File: src/rtl/dma_pkg.sv
`default_nettype none
// ============================================================================
// Module   : dma_pkg
// Purpose  : Shared state encoding and width defaults for the DMA bus master.
// Revision : 1.0 - initial release
// ============================================================================
package dma_pkg;

  localparam int unsigned C_ADDR_W = 16;
  localparam int unsigned C_DATA_W = 32;
  localparam int unsigned C_CNT_W  = 16;

  typedef enum logic [2:0] {
    S_IDLE = 3'd0,
    S_REQ  = 3'd1,
    S_RD   = 3'd2,
    S_WR   = 3'd3,
    S_REL  = 3'd4
  } dma_state_e;

endpackage
`default_nettype wire

File: src/rtl/dma_addr_counter.sv
`default_nettype none
// ============================================================================
// Module   : dma_addr_counter
// Purpose  : Loadable address up-counter with enable; wraps modulo 2^ADDR_W.
// Revision : 1.0 - initial release
// ============================================================================
module dma_addr_counter #(
  parameter int ADDR_W = 16
) (
  input  logic              clk,
  input  logic              rst,
  input  logic              i_load,
  input  logic [ADDR_W-1:0] i_load_val,
  input  logic              i_en,
  output logic [ADDR_W-1:0] o_count
);

  logic [ADDR_W-1:0] r_count;

  always_ff @(posedge clk) begin
    if (rst) begin
      r_count <= '0;
    end else if (i_load) begin
      r_count <= i_load_val;
    end else if (i_en) begin
      r_count <= r_count + ADDR_W'(1);
    end
  end

  assign o_count = r_count;

endmodule
`default_nettype wire

File: src/rtl/dma_bus_master.sv
`default_nettype none
// ============================================================================
// Module   : dma_bus_master
// Purpose  : HLD/HLDA bus-master DMA; copies io1 buffer words into data memory.
// Revision : 1.0 - initial release
// ============================================================================
module dma_bus_master
  import dma_pkg::*;
#(
  parameter int ADDR_W = C_ADDR_W,
  parameter int DATA_W = C_DATA_W,
  parameter int CNT_W  = C_CNT_W
) (
  input  logic              clk,
  input  logic              rst,
  input  logic              request_to_dma,
  input  logic [ADDR_W-1:0] DMA_Address,
  input  logic [CNT_W-1:0]  DMA_data,
  output logic              HLD,
  input  logic              HLDA,
  output logic [ADDR_W-1:0] io_address,
  output logic              io_read,
  input  logic [DATA_W-1:0] io_readdata,
  output logic [ADDR_W-1:0] mem_address,
  output logic [DATA_W-1:0] mem_writedata,
  output logic              mem_write,
  output logic              busy,
  output logic              done
);

  dma_state_e        r_state;
  dma_state_e        w_next;
  logic              r_hld;
  logic              w_hld_next;
  logic [CNT_W-1:0]  r_remaining;
  logic              r_mem_write;
  logic [ADDR_W-1:0] r_mem_addr;
  logic [DATA_W-1:0] r_mem_wdata;
  logic              r_done;
  logic              w_load;
  logic              w_step;
  logic [ADDR_W-1:0] w_src_ptr;
  logic [ADDR_W-1:0] w_dst_ptr;

  assign w_load = (r_state == S_IDLE) && request_to_dma;
  // A word is committed only if the grant is still held in WR.
  assign w_step = (r_state == S_WR) && HLDA;

  dma_addr_counter #(.ADDR_W(ADDR_W)) u_src_cnt (
    .clk        (clk),
    .rst        (rst),
    .i_load     (w_load),
    .i_load_val ('0),
    .i_en       (w_step),
    .o_count    (w_src_ptr)
  );

  dma_addr_counter #(.ADDR_W(ADDR_W)) u_dst_cnt (
    .clk        (clk),
    .rst        (rst),
    .i_load     (w_load),
    .i_load_val (DMA_Address),
    .i_en       (w_step),
    .o_count    (w_dst_ptr)
  );

  always_comb begin
    w_next = r_state;
    case (r_state)
      S_IDLE: if (request_to_dma && (DMA_data != '0)) w_next = S_REQ;
      S_REQ:  if (HLDA && r_hld) w_next = S_RD;
      S_RD:   w_next = HLDA ? S_WR : S_REQ;
      S_WR: begin
        if (!HLDA)                          w_next = S_REQ;
        else if (r_remaining == CNT_W'(1))  w_next = S_REL;
        else                                w_next = S_RD;
      end
      S_REL:  if (!HLDA) w_next = S_IDLE;
      default: w_next = S_IDLE;
    endcase
  end

  // HLD only rises once the core has shown HLDA low, so a stale grant left
  // over from an interrupted transfer can never be mistaken for a new one.
  assign w_hld_next = ((w_next == S_REQ) || (w_next == S_RD) || (w_next == S_WR))
                      && (r_hld || !HLDA);

  always_ff @(posedge clk) begin
    if (rst) begin
      r_state     <= S_IDLE;
      r_hld       <= 1'b0;
      r_remaining <= '0;
      r_mem_write <= 1'b0;
      r_mem_addr  <= '0;
      r_mem_wdata <= '0;
      r_done      <= 1'b0;
    end else begin
      r_state     <= w_next;
      r_hld       <= w_hld_next;
      r_mem_write <= w_step;
      r_done      <= (w_load && (DMA_data == '0)) || ((r_state == S_REL) && !HLDA);
      if (w_step) begin
        r_mem_addr  <= w_dst_ptr;
        r_mem_wdata <= io_readdata;
      end
      if (w_load) begin
        r_remaining <= DMA_data;
      end else if (w_step) begin
        r_remaining <= r_remaining - CNT_W'(1);
      end
    end
  end

  assign HLD           = r_hld;
  assign io_read       = (r_state == S_RD);
  assign io_address    = w_src_ptr;
  assign mem_write     = r_mem_write;
  assign mem_address   = r_mem_addr;
  assign mem_writedata = r_mem_wdata;
  assign busy          = (r_state != S_IDLE);
  assign done          = r_done;

endmodule
`default_nettype wire

File: config.mk
export PLATFORM = ihp-sg13g2
export DESIGN_NAME = dma_bus_master
export DESIGN_NICKNAME = d
export VERILOG_FILES = /design/src/rtl/dma_pkg.sv /design/src/rtl/dma_addr_counter.sv /design/src/rtl/dma_bus_master.sv
export SDC_FILE = /design/constraint.sdc
export NUM_CORES = 1
export LEC_CHECK = 0
export BUFFER_PORTS_ARGS = -buffer_cell sg13g2_buf_2
export CORE_UTILIZATION = 45
export DETAILED_ROUTE_END_ITERATION = 7
export PLACE_DENSITY = 0.73
export SKIP_LAST_GASP = 1
export SYNTH_ARGS = -nofsm -noshare
export SYNTH_HDL_FRONTEND = slang
export SYNTH_SLANG_ARGS = --single-unit
export TNS_END_PERCENT = 30
File: constraint.sdc
create_clock -name clk -period 1.3 [get_ports clk]
set_clock_uncertainty 0.15 [all_clocks]
set_input_delay 0.325 -clock clk [delete_from_list [all_inputs] [get_ports clk]]
set_output_delay 0.325 -clock clk [all_outputs]
set_load 0.05 [all_outputs]
# Word-level counts from Yosys, hierarchy flattened
# Cells that the tools add are included.
[totals] rom_bits=0 wordCells=49 latch_bits=0 n_memories=0 regBits=102 ram_bits=0 out_inout_bits=69 input_bits=68
[op_classes] shift=0 bitwise_logic=0 n_lt_le_gt_ge=0 reduce_logical=18 eq_ne=8 multipliers=0 n_div=0 muxes=11 addsub=3
[ops] operator="$mux W16" count=4
[ops] operator="$add A16 B1 Y16 const B" count=2
[ops] operator="$eq A16 B1 Y1 const B" count=1
[ops] operator="$logic_not A16 Y1" count=1
[ops] operator="$reduce_bool A16 Y1" count=1
[ops] operator="$sub A16 B1 Y16 const B" count=1
[ops] operator="$mux W3" count=5
[ops] operator="$pmux W3 S5" count=1
[ops] operator="$eq A3 B2 Y1 const B" count=4
[ops] operator="$logic_and A1 B1 Y1" count=7
[ops] operator="$eq A3 B1 Y1 const B" count=2
[ops] operator="$logic_or A1 B1 Y1" count=4
[ops] operator="$eq A3 B3 Y1 const B" count=1
[ops] operator="$logic_not A3 Y1" count=1
[ops] operator="$reduce_bool A3 Y1" count=1
[ops] operator="$mux W2" count=1
[ops] operator="$reduce_bool A2 Y1" count=1
[ops] operator="$reduce_or A2 Y1" count=1
[ops] operator="$logic_not A1 Y1" count=1

# Longest topological paths before layout
# Gate-level depths: netlist (run 1).
[depth] depth_word=8 ltp_mapped=9

# Cells and area by module
# Synthesis (run 1) repeated with hierarchy kept, for this count alone.
[unflattened] cells_unflattened=570 area_unflattened_um2=9333.0
[modules_own_cells] module="dma_bus_master" seq_area_each_um2=3429.2 cells_per_inst=362 area_each_um2=5987.3 n_inst=1
[modules_own_cells] module="dma_addr_counter" seq_area_each_um2=783.8 cells_per_inst=104 area_each_um2=1672.9 n_inst=2

# Least setup slack after synthesis (run 1)
# OpenSTA, ideal clock, no wires.
[synth_timing] path_type="reg-to-reg" startpoint="register u_src_cnt.r_count[2] (netlist: u_src_cnt.o_count[2])" endpoint="register u_src_cnt.r_count[15] (netlist: u_src_cnt.o_count[15])" setup_ns=0.121 arrival_time_ns=1.180 n_path_buf=0 required_time_ns=1.029 stages_incl_launch_ff=6 slack_ns=-0.151 cell_sequence="dfrbpq_1 -> nand4_1 -> nor4_2 -> nand4_1 -> xor2_1 -> nor2_2"
[synth_via] elab_chain_len=1
[synth_lines] element="start, declared" line="dma_addr_counter.sv:18" rtl="logic [ADDR_W-1:0] r_count;"
[synth_lines] element="start signal, assigned" line="dma_addr_counter.sv:24" rtl="r_count <= i_load_val;"
[synth_lines] element="start signal, assigned" line="dma_addr_counter.sv:26" rtl="r_count <= r_count + ADDR_W'(1);"
[synth_lines] element="$add A16 B1 Y16" line="dma_addr_counter.sv:26"
# Every way passes these cells.
# A chain may end at the register's enable or synchronous reset.

# Worst setup path after layout (run 1)
[layout_timing] startpoint="register r_state[0]" endpoint="register r_remaining[13]"
[layout_via] elab_chain_len=3 elab_cells_between_ends=6 classes_between="1 x eq/ne; 1 x mux; 4 x reduce/logical"
[layout_lines] element="start, declared" line="dma_bus_master.sv:31" rtl="dma_state_e r_state;"
[layout_lines] element="start signal, assigned" line="dma_bus_master.sv:98" rtl="r_state <= w_next;"
[layout_lines] element="$eq A3 B2 Y1 or $logic_not A3 Y1 (tied branches)" line="dma_bus_master.sv:47, dma_bus_master.sv:45"
[layout_lines] element="$logic_and A1 B1 Y1, on equally long branches" line="dma_bus_master.sv:47, dma_bus_master.sv:45"
[layout_lines] element="$reduce_bool A2 Y1 (no source line) or $mux W16 (tied branches)"
[layout_lines] element="end signal, assigned" line="dma_bus_master.sv:107" rtl="r_remaining <= DMA_data;"
[layout_lines] element="end signal, assigned" line="dma_bus_master.sv:109" rtl="r_remaining <= r_remaining - CNT_W'(1);"
[layout_lines] element="end, declared" line="dma_bus_master.sv:35" rtl="logic [CNT_W-1:0] r_remaining;"
# Parallel ways exist; a longest one is shown, timed or not.

==> metrics.log, run 1 <==
[metrics] fill cell count: around 1k
[metrics] most common library cell in the layout ignoring fill and taps: buf_2
[metrics] WL Metal4: 800 um
[metrics] largest net degree at the start of global routing: 17
[metrics] largest vdd supply drop: 0.01727 V
[metrics] PwrDens: 588.7 nW/um^2
[metrics] register area share after synthesis: 54.55%
[metrics] vias in the first global route: 5057
[metrics] overflow left after global routing: 0
[metrics] data arrival time of the critical path: 1.38 ns
[metrics] net switching power: 1.248 mW
[metrics] Boundary Pins: 137
[metrics] number of failing setup endpoints in the final timing report: 13
[metrics] setup repair after global routing missed its margin: true
[metrics] slew at the pin closest to its max-slew limit: 0.2365 ns
[metrics] Unique masters post-synth: 35
[metrics] number of antenna violations at the first check in global routing: 0
[metrics] Post-DP HPWL: around 17 mm
[metrics] layout cell share with drive strength beyond 1: 24.62%
[metrics] via density per instance: around 5.4
[metrics] die area: 31570 sq um
[metrics] type of destination of the critical path: flip-flop
[metrics] Max-Cap Viols: 0
[metrics] Critical path buffers and inverters: 1
[metrics] cell-internal power: 6.436 mW
[metrics] area of the mapped netlist: 9161 sq um
[metrics] area used by sequential logic in the layout: ~5000 sq um
[metrics] proportion of power drawn by flip-flops and latches: 57.0%
[metrics] area growth from synthesis to final layout: 42.48%
[metrics] largest area contributor in the netlist: dfrbpq_1
[metrics] Metal3 wirelength from detailed routing: approximately 8.7 mm
[metrics] clock network power share: 36.3%
[metrics] most prevalent standard cell on the critical path: and2_1
[metrics] post-layout worst setup margin: -0.07283 ns
[metrics] die width: around 180 um
[metrics] First-pass DRT Iterations: 4
[metrics] routed wire length: 21.47 mm
[metrics] delay-heaviest family, CP: simple AND/OR/NAND/NOR gates
[metrics] H-tree levels: 4
[metrics] cell breakdown of the critical path: and2_1 -> buf_2 -> nand4_1 -> or4_1 -> and2_1 -> a21oi_1
[metrics] average cell area after synthesis: 16.54 sq um
[metrics] post-layout instance area: ~13000 sq um
[metrics] combinational cell fraction of total power: roughly 6.7%
[metrics] placeable core region: around 20000 sq um
[metrics] CTS Hold Bufs: 0
[metrics] Slew Limit Fails: 0
[metrics] Synth warnings: 1
[metrics] Metal2 wire length: between 10 and 15 mm
[metrics] standard-cell rows: 37
[metrics] crit path max fanout: 6
[metrics] number of hold violations in the final report: 0
[metrics] failing checks: max-fanout violations, negative setup slack
[metrics] max-fanout violation count: 1
[metrics] main flop type after synthesis: dfrbpq_1
[metrics] startpoint types: flip-flop
[metrics] share of the synthesized area in the top cell type: 54.55%
[metrics] number of cells produced by synthesis: ~550
[metrics] die height: 177.7 um
[metrics] Sw Ratio: 16.24%
[metrics] Max Clock Freq: 728.4 MHz
[metrics] GRT Metal3 Usage: between 10% and 20%
[metrics] Metal4 track utilization from global routing: 0.1293%
[metrics] deepest clock path buffer count: 2
[metrics] commonest cells after routing, fill and taps aside: buf_2 (153), nand2_1 (110), buf_1 (106)
[metrics] Total Nets Final: 982
[metrics] Routed WL per cell: 23.29 um
[metrics] IO Port Bufs: 136
[metrics] Area contributors post-synth: dfrbpq_1 (55%), nand2_1 (8.9%), a21oi_1 (7.8%)
[metrics] total clock buffers created by CTS: 17
[metrics] post-synthesis sequential element count: 102
[metrics] iteration-0 DRC count of the detailed router: 180
[metrics] outcome: finished, violations left
[metrics] DP Area: 11840 sq um
[metrics] area taken by multi-input logic gates: 3785 sq um
[metrics] Post-route DRC: 0
[metrics] final design utilization: around two thirds
[metrics] TritonCTS clock tree: done
[metrics] clock tree root buffer cell: buf_8
[metrics] number of tap cells inserted: 0
[metrics] Worst path slowest cell: dfrbpq_1
[metrics] Clock Pin Slew Worst Setup and Hold Paths: roughly 0.030 ns
[metrics] share of the clock period used by the worst path: 105.6%
[metrics] wire length of the first global-routing pass: 32.85 mm
[metrics] critical path start-end classification: flip-flop to flip-flop
[metrics] worst hold path type: input port to flip-flop
[metrics] placer's final routability congestion estimate: 0.5134
[metrics] initial core utilization: a little under half
[metrics] CTS sink count: 102
[metrics] peak per-stage delay on the critical path: around 0.22 ns
[metrics] Leakage Power: 502.9 nW
[metrics] crit path time final: 1.373 ns
[metrics] worst slew slack as a fraction of its limit: 90.57%
[metrics] remaining antenna violation count after routing: 0
[metrics] Data required, critical path: between 1 and 1.5 ns
[metrics] latest clock arrival within the worst-skew pair: approximately 0.30 ns
[metrics] Vias: 4945
[metrics] Overall Global Routing Usage: a little under a tenth
[metrics] GRT busiest layer: Metal2
[metrics] final antenna diode count: 0
[metrics] Metal2 GRT Util: 23.84%
-- per-stage QoR --
stage	std cells	total power, mW	TNS [ns]	hold WS (ns)	setup WS [ns]
after floorplan	655	4.659	-0.3897	0.1275	-0.08075
after global placement	874	4.857	-4.696	0.1352	-0.09809
after detailed placement	874	4.872	-8.513	0.1394	-0.1822
after CTS	909	7.697	-0.4520	0.02039	-0.06479
after global routing	922	7.920	-3.224	0.01202	-0.1491
final	922	7.684	-0.3549	0.04606	-0.07283
-- cells by family (layout without fill, tap and decap cells) --
| group | after synthesis | count (layout) | share of synthesized area, % |
|---|---|---|---|
| AND/OR/NAND/NOR | 255 | 255 | 23.99 |
| AO/OA/AOI/OAI | 118 | 118 | 12.18 |
| flip-flops | 102 | 102 | 54.55 |
| buffers and inverters | 53 | 320 | 5.170 |
| XOR/XNOR | 23 | 23 | 3.644 |
| multiplexers | 2 | 2 | 0.3961 |
| other | 1 | 102 | 0.07923 |
-- synthesized netlist by cell type (all sizes together), types with 3 or more instances --
| cell | n |
|---|---|
| inv | 10 |
| and2 | 10 |
| nand3b | 3 |
| xnor2 | 12 |
| buf | 43 |
| nor3 | 17 |
| dfrbpq | 102 |
| nand4 | 14 |
| nand2b | 5 |
| nand3 | 21 |
| or4 | 3 |
| nand2 | 113 |
| o21ai | 21 |
| a22oi | 14 |
| or2 | 3 |
| and4 | 4 |
| nor4 | 10 |
| nor2b | 3 |
| a21oi | 79 |
| a221oi | 3 |
| nor2 | 43 |
| xor2 | 11 |
| and3 | 5 |
-- worst paths after layout --
| check | depth (start not counted) | startpoint | endpoint | slack, ns |
|---|---|---|---|---|
| hold reg to reg | 2 | mem_address[10] | mem_address[10] | 0.15 |
| hold / removal | 3 | io_readdata[30] | mem_writedata[30] | 0.05 |
| setup reg to reg | 6 | r_state[0] | r_remaining[13] | -0.07 |
| setup / recovery | 6 | r_state[0] | r_remaining[13] | -0.07 |
-- layer usage --
layer	share of wire (%)	up-vias
Metal4	3.7	2
Metal3	41	143
Metal1	-	2613
Metal2	56	2187
Metal5	0.033	-
-- power by group through the flow --
stage / clock (mW) / combinational, mW / sequential [mW]
finish: 2.79 / 0.512 / 4.38
CTS: 2.85 / 0.467 / 4.38
floorplan: 0 / 0.236 / 4.42
global placement: 0 / 0.443 / 4.41
detailed placement: 0 / 0.455 / 4.42
global route: 2.97 / 0.563 / 4.38
-- sequential cells by signal, indices dropped and copies added (netlist names) --
name	count
r_remaining	16
mem_address	16
mem_write	1
mem_writedata	32
u_src_cnt.o_count	16
u_dst_cnt.o_count	16
HLD	1
r_state	3
done	1
-- worst min-delay path: cells and delay by family --
family                 cells  cell delay (ns)
AND/OR/NAND/NOR            1             0.03
AO/OA/AOI/OAI              1             0.05
buffers and inverters      1             0.06
-- timing repair --
item,4_1_cts,5_1_grt
gates cloned,0,0
resized for setup,14,28
setup buffers,8,13
setup endpoints to repair,39,93
pin swaps,8,17
-- area by class of cell --
| cell class | count | share of cell area [%] |
|---|---|---|
| timing repair buffer | 283 | 20.38 |
| clock buffer | 17 | 5.741 |
| clock inverter | 10 | 0.4170 |
| sequential | 102 | 38.37 |
| tie | 102 | 5.671 |
| inverter | 10 | 0.4309 |
| multi-input combinational | 398 | 29.00 |
Note: power is estimated with default switching activity, not from simulation.
==> run 2, diff against run 1 <==
--- a/config.mk
+++ b/config.mk
@@ -9,4 +9,6 @@
 export CORE_UTILIZATION = 45
+export CTS_CLUSTER_SIZE = 7
 export DETAILED_ROUTE_END_ITERATION = 7
 export PLACE_DENSITY = 0.73
+export SKIP_CTS_REPAIR_TIMING = 1
 export SKIP_LAST_GASP = 1
==> constraint.sdc (replaced) <==
create_clock -name clk -period 1.3 [get_ports clk]
set_clock_uncertainty 0.15 [all_clocks]
set_input_delay 0.26 -clock clk [delete_from_list [all_inputs] [get_ports clk]]
set_output_delay 0.26 -clock clk [all_outputs]
set_load 0.05 [all_outputs]
==> metrics.log, run 2 (synthesis results as in run 1) <==
[metrics] outcome: finished, violations left
[metrics] failing checks: max-fanout violations, negative setup slack
[metrics] Leakage Power: 489.8 nW (-2.6%)
[metrics] most common library cell in the layout ignoring fill and taps: buf_2
[metrics] Routed WL per cell: 22.33 um (-4.1%)
[metrics] startpoint types: flip-flop
[metrics] combinational cell fraction of total power: 7.0% (+0.3 points)
[metrics] clock network power share: 36.7% (+0.4 points)
[metrics] Vias: 4880 (-1.3%)
[metrics] Placed Cells incl. Taps: 861 (-1.5%)
[metrics] IO Port Bufs: 136 (unchanged)
[metrics] TritonCTS clock tree: done
[metrics] routed wire length: 20.96 mm (-2.4%)
[metrics] setup repair after global routing missed its margin: true
[metrics] share of the clock period used by the worst path: 101.5% (-4.1 points)
[metrics] latest clock arrival within the worst-skew pair: 0.30 ns (about the same)
[metrics] Clock Pin Slew Worst Setup and Hold Paths: 0.03 ns (about the same)
[metrics] deepest clock path buffer count: 2 (unchanged)
[metrics] WL Metal4: 703 um (-12%)
[metrics] cell breakdown of the critical path: nand4_1 -> nor4_2 -> buf_1 -> nand4_1 -> xnor2_1 -> a21o_1
[metrics] net switching power: 1.261 mW (+1.0%)
[metrics] clock tree root buffer cell: buf_8
[metrics] largest net degree at the start of global routing: 17 (unchanged)
[metrics] cell-internal power: 6.522 mW (+1.3%)
[metrics] die height: 177.7 um (unchanged)
[metrics] commonest cells after routing, fill and taps aside: buf_2 (149), nand2_1 (110), tiehi (102)
[metrics] Metal2 wire length: 11.72 mm (-2.0%)
[metrics] max-fanout violation count: 1 (unchanged)
[metrics] placer's final routability congestion estimate: 0.5166 (+0.62%)
[metrics] die area: 31570 sq um (unchanged)
[metrics] H-tree levels: 4 (unchanged)
[metrics] iteration-0 DRC count of the detailed router: 258 (+43%)
[metrics] Post-route DRC: 0 (unchanged)
[metrics] vias in the first global route: 4871 (-3.7%)
[metrics] data arrival time of the critical path: 1.35 ns (-0.03 ns)
[metrics] Max-Cap Viols: 0 (unchanged)
[metrics] via density per instance: 5.197 (-3.1%)
[metrics] number of tap cells inserted: 0 (unchanged)
[metrics] wire length of the first global-routing pass: 31.38 mm (-4.5%)
[metrics] Critical path buffers and inverters: 1 (unchanged)
[metrics] number of failing setup endpoints in the final timing report: 4 (-9)
[metrics] area growth from synthesis to final layout: 47.38%
[metrics] post-layout worst setup margin: -0.01955 ns (+0.05329 ns)
[metrics] largest vdd supply drop: 0.02957 V (+71%)
[metrics] delay-heaviest family, CP: simple AND/OR/NAND/NOR gates
[metrics] crit path time final: 1.320 ns (-0.05329 ns)
[metrics] Overall Global Routing Usage: 8.660% (-0.38 points)
[metrics] First-pass DRT Iterations: 4 (unchanged)
[metrics] Worst path slowest cell: dfrbpq_2
[metrics] post-route setup TNS: -0.02834 ns (+0.3265 ns)
[metrics] Top Layer Used: Metal4
[metrics] flip-flop count of the largest register, all copies and words added: 32 (unchanged)
[metrics] Slew Limit Fails: 0 (unchanged)
[metrics] proportion of power drawn by flip-flops and latches: 56.3% (-0.7 points)
[metrics] Metal3 wirelength from detailed routing: 8.539 mm (-1.9%)
[metrics] initial core utilization: 46.10% (unchanged)
[metrics] Total Nets Final: 994 (+1.2%)
[metrics] critical path start-end classification: flip-flop to flip-flop
[metrics] worst hold path type: input port to flip-flop
[metrics] die width: 177.7 um (unchanged)
[metrics] crit path max fanout: 2 (-4)
[metrics] Boundary Pins: 137 (unchanged)
[metrics] number of antenna violations at the first check in global routing: 0 (unchanged)
[metrics] Data required, critical path: 1.33 ns (+0.02 ns)
[metrics] overflow left after global routing: 0 (unchanged)
[metrics] count of non-filler cells in the finished layout: 939 (+1.8%)
[metrics] CTS sink count: 102 (unchanged)
[metrics] placeable core region: 19870 sq um (unchanged)
[metrics] final antenna diode count: 0 (unchanged)
[metrics] standard-cell rows: 37 (unchanged)
[metrics] slew at the pin closest to its max-slew limit: 0.2165 ns (-0.01999 ns)
[metrics] peak per-stage delay on the critical path: 0.19 ns (-0.03 ns)
[metrics] layout cell share with drive strength beyond 1: 24.60% (about the same)
[metrics] final design utilization: 67.94% (+2.3 points)
[metrics] sum of internal, switching and leakage power: 7.783 mW (+1.3%)
[metrics] worst slew slack as a fraction of its limit: 91.37% (+0.80 points)
[metrics] number of hold violations in the final report: 0 (unchanged)
[metrics] Post-DP HPWL: 16.50 mm (-0.93%)
[metrics] Post-Place Worst Slack: -0.1353 ns (+0.04692 ns)
[metrics] most prevalent standard cell on the critical path: nand4_1
[metrics] type of destination of the critical path: flip-flop
[metrics] total clock buffers created by CTS: 17 (unchanged)
[metrics] Max Clock Freq: 757.8 MHz (+4.0%)
[metrics] Sw Ratio: 16.20% (-0.046 points)
[metrics] PwrDens: 576.5 nW/um^2 (-2.1%)
[metrics] remaining antenna violation count after routing: 0 (unchanged)
[run 2: changes by cell type in the layout (fill, tap and decap cells not counted), moves of 2 or more]
cell           before  now
a21oi_1            76   78
a21oi_2             3    1
buf_1             106   91
buf_2             153  149
buf_4               7   14
buf_8              18   16
dfrbpq_1           96   92
dfrbpq_2            6   10
dlygate4sd3_1       0   30
nor2_1             38   40
nor2_2              5    3
[run 2: layer usage]
metal	GRT usage (%)	vias up
Metal1	-	2641
Metal2	22.74	2137
Metal3	12.87	102
Metal4	0.1149	0
Metal5	0	-
[run 2: layout make-up]
type                            instances  area, sq um
Fill cell                             978         6370
Sequential cell                       102         5015
Multi-Input combinational cell        398         3781
Timing Repair Buffer                  295         3068
Clock buffer                           22        785.6
Tie cell                              102        740.3
Inverter                               10        56.25
Clock inverter                         10        54.43
[run 2: power groups by stage]
stage / logic (mW) / registers [mW] / clock network (mW)
2_1_floorplan: 0.236 / 4.42 / 0
4_1_cts: 0.455 / 4.38 / 2.92
6_report: 0.546 / 4.38 / 2.85
3_3_place_gp: 0.442 / 4.42 / 0
3_5_place_dp: 0.453 / 4.42 / 0
5_1_grt: 0.600 / 4.39 / 3.04
[run 2: worst paths after layout]
kind	from	endpoint	slack, ns	depth (start not counted)
max	u_dst_cnt.o_count[6]	u_dst_cnt.o_count[15]	-0.02	6
min	io_readdata[6]	mem_writedata[6]	0.02	3
max reg2reg	u_dst_cnt.o_count[6]	u_dst_cnt.o_count[15]	-0.02	6
min reg2reg	mem_address[1]	mem_address[1]	0.14	2
[run 2: stage by stage]
step,instance area [sq um],hold WS [ns]
2_1_floorplan,9901,0.1275
3_5_place_dp,11810,0.1366
6_report,13500,0.01689
4_1_cts,12650,-0.03807
5_1_grt,13500,0.0006534
3_3_place_gp,11810,0.1328
[run 2: worst reg2reg max path: stages (launching register included)]
cell and delay (ns):
dfrbpq_2 0.19, nand4_1 0.18, nor4_2 0.19, buf_1 0.11, nand4_1 0.14, xnor2_1 0.13, a21o_1 0.12
==> run 3, diff against run 2 <==
--- a/config.mk
+++ b/config.mk
@@ -7,7 +7,10 @@
 export LEC_CHECK = 0
+export ABC_AREA = 1
 export BUFFER_PORTS_ARGS = -buffer_cell sg13g2_buf_2
-export CORE_UTILIZATION = 45
+export CELL_PAD_IN_SITES_DETAIL_PLACEMENT = 0
+export CELL_PAD_IN_SITES_GLOBAL_PLACEMENT = 1
+export CORE_UTILIZATION = 38
 export CTS_CLUSTER_SIZE = 7
 export DETAILED_ROUTE_END_ITERATION = 7
-export PLACE_DENSITY = 0.73
+export PLACE_DENSITY_LB_ADDON = 0.1
 export SKIP_CTS_REPAIR_TIMING = 1
==> constraint.sdc (replaced) <==
create_clock -name clk -period 1.3 [get_ports clk]
set_clock_uncertainty 0.15 [all_clocks]
set_input_delay 0.065 -clock clk [delete_from_list [all_inputs] [get_ports clk]]
set_output_delay 0.065 -clock clk [all_outputs]
set_load 0.05 [all_outputs]
==> metrics.log, run 3 <==
[metrics] overflow left after global routing: 0 (unchanged)
[metrics] Worst path slowest cell: buf_1
[metrics] slew at the pin closest to its max-slew limit: 0.2308 ns (+0.01433 ns)
[metrics] number of hold violations in the final report: 0 (unchanged)
[metrics] flip-flop count of the largest register, all copies and words added: 32 (unchanged)
[metrics] initial core utilization: 38.87% (-7.2 points)
[metrics] startpoint of the lowest-slack register-to-register path: r_state[2]
[metrics] Max Clock Freq: 649.6 MHz (-14%)
[metrics] Synth warnings: 1 (unchanged)
[metrics] CTS sink count: 102 (unchanged)
[metrics] clock tree root buffer cell: buf_8
[metrics] delay-heaviest family, CP: buffers and inverters
[metrics] worst hold path type: input port to flip-flop
[metrics] Vias: 5063 (+3.8%)
[metrics] deepest clock path buffer count: 2 (unchanged)
[metrics] wire length of the first global-routing pass: 31.03 mm (-1.1%)
[metrics] Routed WL per cell: 20.78 um (-6.9%)
[metrics] max-fanout violation count: 1 (unchanged)
[metrics] Overall Global Routing Usage: 7.508% (-1.2 points)
[metrics] data arrival time of the critical path: 1.56 ns (+0.21 ns)
[metrics] hold_ws: 0.00007763 ns (-0.01681 ns)
[metrics] Unique masters post-synth: 33 (-5.7%)
[metrics] simple-gate portion of the synthesized area: 15.88% (-8.1 points)
[metrics] area growth from synthesis to final layout: 59.40%
[metrics] ranking of synthesized cells by instance count: dfrbpq_1 (102), a21oi_1 (87), inv_1 (77)
[metrics] largest area contributor in the netlist: dfrbpq_1
[metrics] most prevalent standard cell on the critical path: buf_1
[metrics] commonest cells after routing, fill and taps aside: buf_2 (152), buf_1 (111), tiehi (102)
[metrics] PwrDens: 550.6 nW/um^2 (-4.5%)
[metrics] proportion of synthesized area in mux cells: 0% (-0.40 points)
[metrics] Post-Place Worst Slack: -0.2602 ns (-0.1249 ns)
[metrics] setup repair after global routing missed its margin: true
[metrics] number of tap cells inserted: 0 (unchanged)
[metrics] iteration-0 DRC count of the detailed router: 256 (-0.78%)
[metrics] number of cells produced by synthesis: 567 (+2.3%)
[metrics] worst slew slack as a fraction of its limit: 90.79% (-0.57 points)
[metrics] Register-to-Register Path Depth: 11 (+5)
[metrics] IO Port Bufs: 136 (unchanged)
[metrics] worst hold start: DMA_data[14]
[metrics] die width: 189.1 um (+6.4%)
[metrics] area of the mapped netlist: 9027 sq um (-1.5%)
[metrics] standard-cell rows: 40 (+8.1%)
[metrics] most common library cell in the layout ignoring fill and taps: buf_2
[metrics] TritonCTS clock tree: done
[metrics] Placed Cells incl. Taps: 898 (+4.3%)
[metrics] remaining antenna violation count after routing: 0 (unchanged)
[metrics] most instantiated library cell after synthesis: dfrbpq_1
[metrics] number of antenna violations at the first check in global routing: 0 (unchanged)
[metrics] reg-to-reg slack, setup: -0.24 ns (-0.22 ns)
[metrics] largest net degree at the start of global routing: 17 (unchanged)
[metrics] outcome: finished, violations left
[metrics] hold-critical path endpoint: done
[metrics] Post-route DRC: 0 (unchanged)
[metrics] layout cell share with drive strength beyond 1: 25.02% (+0.42 points)
[metrics] crit path time final: 1.539 ns (+0.2197 ns)
[metrics] crit path max fanout: 8 (+6)
[metrics] failing checks: max-fanout violations, negative setup slack
[metrics] latest clock arrival within the worst-skew pair: 0.30 ns (about the same)
[metrics] number of failing setup endpoints in the final timing report: 86 (+82)
[metrics] Max-Cap Viols: 0 (unchanged)
[metrics] Leakage Power: 656.9 nW (+34%)
[metrics] critical path depth in cells: 11 (+5)
[metrics] H-tree levels: 4 (unchanged)
[metrics] worst reg2reg path endpoint: mem_address[7]
[metrics] complex-gate fraction of the synthesized area: 18.91% (+6.7 points)
[metrics] via density per instance: 4.988 (-4.0%)
[metrics] Area contributors post-synth: dfrbpq_1 (55%), a21oi_1 (8.7%), o21ai_1 (5.9%)
[metrics] peak per-stage delay on the critical path: 0.20 ns (about the same)
[metrics] die height: 189.1 um (+6.4%)
[metrics] Boundary Pins: 137 (unchanged)
[metrics] placer's final routability congestion estimate: 0.5187 (+0.41%)
[metrics] First-pass DRT Iterations: 4 (unchanged)
[metrics] cell breakdown of the critical path: inv_2 -> nand2_2 -> nor3_2 -> buf_1 -> buf_2 -> buf_2 -> buf_8 -> buf_1 -> buf_1 -> o21ai_1 -> a21oi_1
[metrics] vias in the first global route: 4976 (+2.2%)
[metrics] register area share after synthesis: 55.36% (+0.81 points)
[metrics] Critical path buffers and inverters: 7 (+6)
[metrics] Total Nets Final: 1070 (+7.6%)
[metrics] placeable core region: 23220 sq um (+17%)
[metrics] post-synthesis sequential element count: 102 (unchanged)
[metrics] share of the synthesized area in the top cell type: 55.36% (+0.81 points)
[metrics] final antenna diode count: 0 (unchanged)
[metrics] xor and xnor area share after synthesis: 1.930% (-1.7 points)
[metrics] type of destination of the critical path: flip-flop
[metrics] Post-DP HPWL: 16.15 mm (-2.1%)
[metrics] average cell area after synthesis: 15.92 sq um (-3.7%)
[metrics] Slew Limit Fails: 0 (unchanged)
[metrics] combinational family with the most area after synthesis: compound AO/OA/AOI/OAI gates
[metrics] hold path depth: 5 (+2)
[metrics] critical path start-end classification: flip-flop to flip-flop
[metrics] largest vdd supply drop: 0.008320 V (-72%)
[metrics] share of the clock period used by the worst path: 118.4% (+17 points)
[metrics] routed wire length: 21.10 mm (+0.63%)
[metrics] total clock buffers created by CTS: 17 (unchanged)
[metrics] count of non-filler cells in the finished layout: 1015 (+8.1%)
[metrics] main flop type after synthesis: dfrbpq_1
[metrics] Clock Pin Slew Worst Setup and Hold Paths: 0.03 ns (about the same)
[metrics] die area: 35770 sq um (+13%)
[metrics] startpoint types: flip-flop
[metrics] post-layout worst setup margin: -0.2393 ns (-0.2197 ns)
[metrics] Data required, critical path: 1.32 ns (about the same)
run 3: changes by cell type in the layout (fill, tap and decap cells not counted), moves of 10 or more:
cell | previous run | this run
dlygate4sd3_1 | 30 | 66
xor2_1 | 11 | 1
buf_1 | 91 | 111
o21ai_1 | 21 | 59
a22oi_1 | 14 | 24
inv_1 | 19 | 80
nand2_1 | 110 | 34
nor2_1 | 40 | 29
run 3: power by group:
part / internal [mW] / switching, mW / total (mW)
clock: 1.91 / 0.946 / 2.85
sequential: 4.35 / 0.0357 / 4.39
combinational: 0.352 / 0.330 / 0.683
total: 6.61 / 1.31 / 7.92
run 3: layer usage:
layer   vias up  wire [um]  track usage [%]
Metal4        0        509                0
Metal3       71       9349            12.47
Metal5        -          0                0
Metal1     2780          -                -
Metal2     2212      11240            18.16
run 3: worst max-delay path by stage:
stage	startpoint	slack (ns)	endpoint
floorplan	r_state[2]	-0.27	u_src_cnt.o_count[11]
global placement	r_state[2]	-0.19	mem_writedata[12]
detailed placement	r_state[2]	-0.26	u_dst_cnt.o_count[9]
CTS	r_state[2]	-0.28	u_dst_cnt.o_count[9]
global route	u_dst_cnt.o_count[1]	-0.35	u_dst_cnt.o_count[15]
finish	r_state[2]	-0.24	mem_address[7]
run 3: metrics by stage:
step / power [mW] / setup TNS (ns) / util (%) / area [sq um]
4_1_cts: 7.852 / -12.37 / 54.52 / 12660
3_5_place_dp: 4.948 / -10.77 / 50.90 / 11820
2_1_floorplan: 4.697 / -2.571 / - / 9805
3_3_place_gp: 4.938 / -7.788 / 50.87 / 11810
6_report: 7.922 / -9.725 / 61.95 / 14390
5_1_grt: 8.166 / -18.38 / 61.95 / 14390
run 3: area by class of cell:
cell class,instances,area (sq um)
repair buffers,349,3914
inverters,80,457.2
fillers,1239,8836
tie cells,102,740.3
clock buffers,22,785.6
clock inverters,10,54.43
multi-input cells,350,3424
flip-flops and latches,102,5013
run 3: worst min-delay path, delay by kind of cell:
family | cells | cell delay (ns)
simple gates | 3 | 0.23
buf+inv | 1 | 0.06
compound gates | 1 | 0.07
run 3: logic make-up after synthesis:
family / Yosys count
buffers and inverters: 114
AND/OR/NAND/NOR: 159
other: 1
XOR/XNOR: 12
AO/OA/AOI/OAI: 179
flip-flops: 102
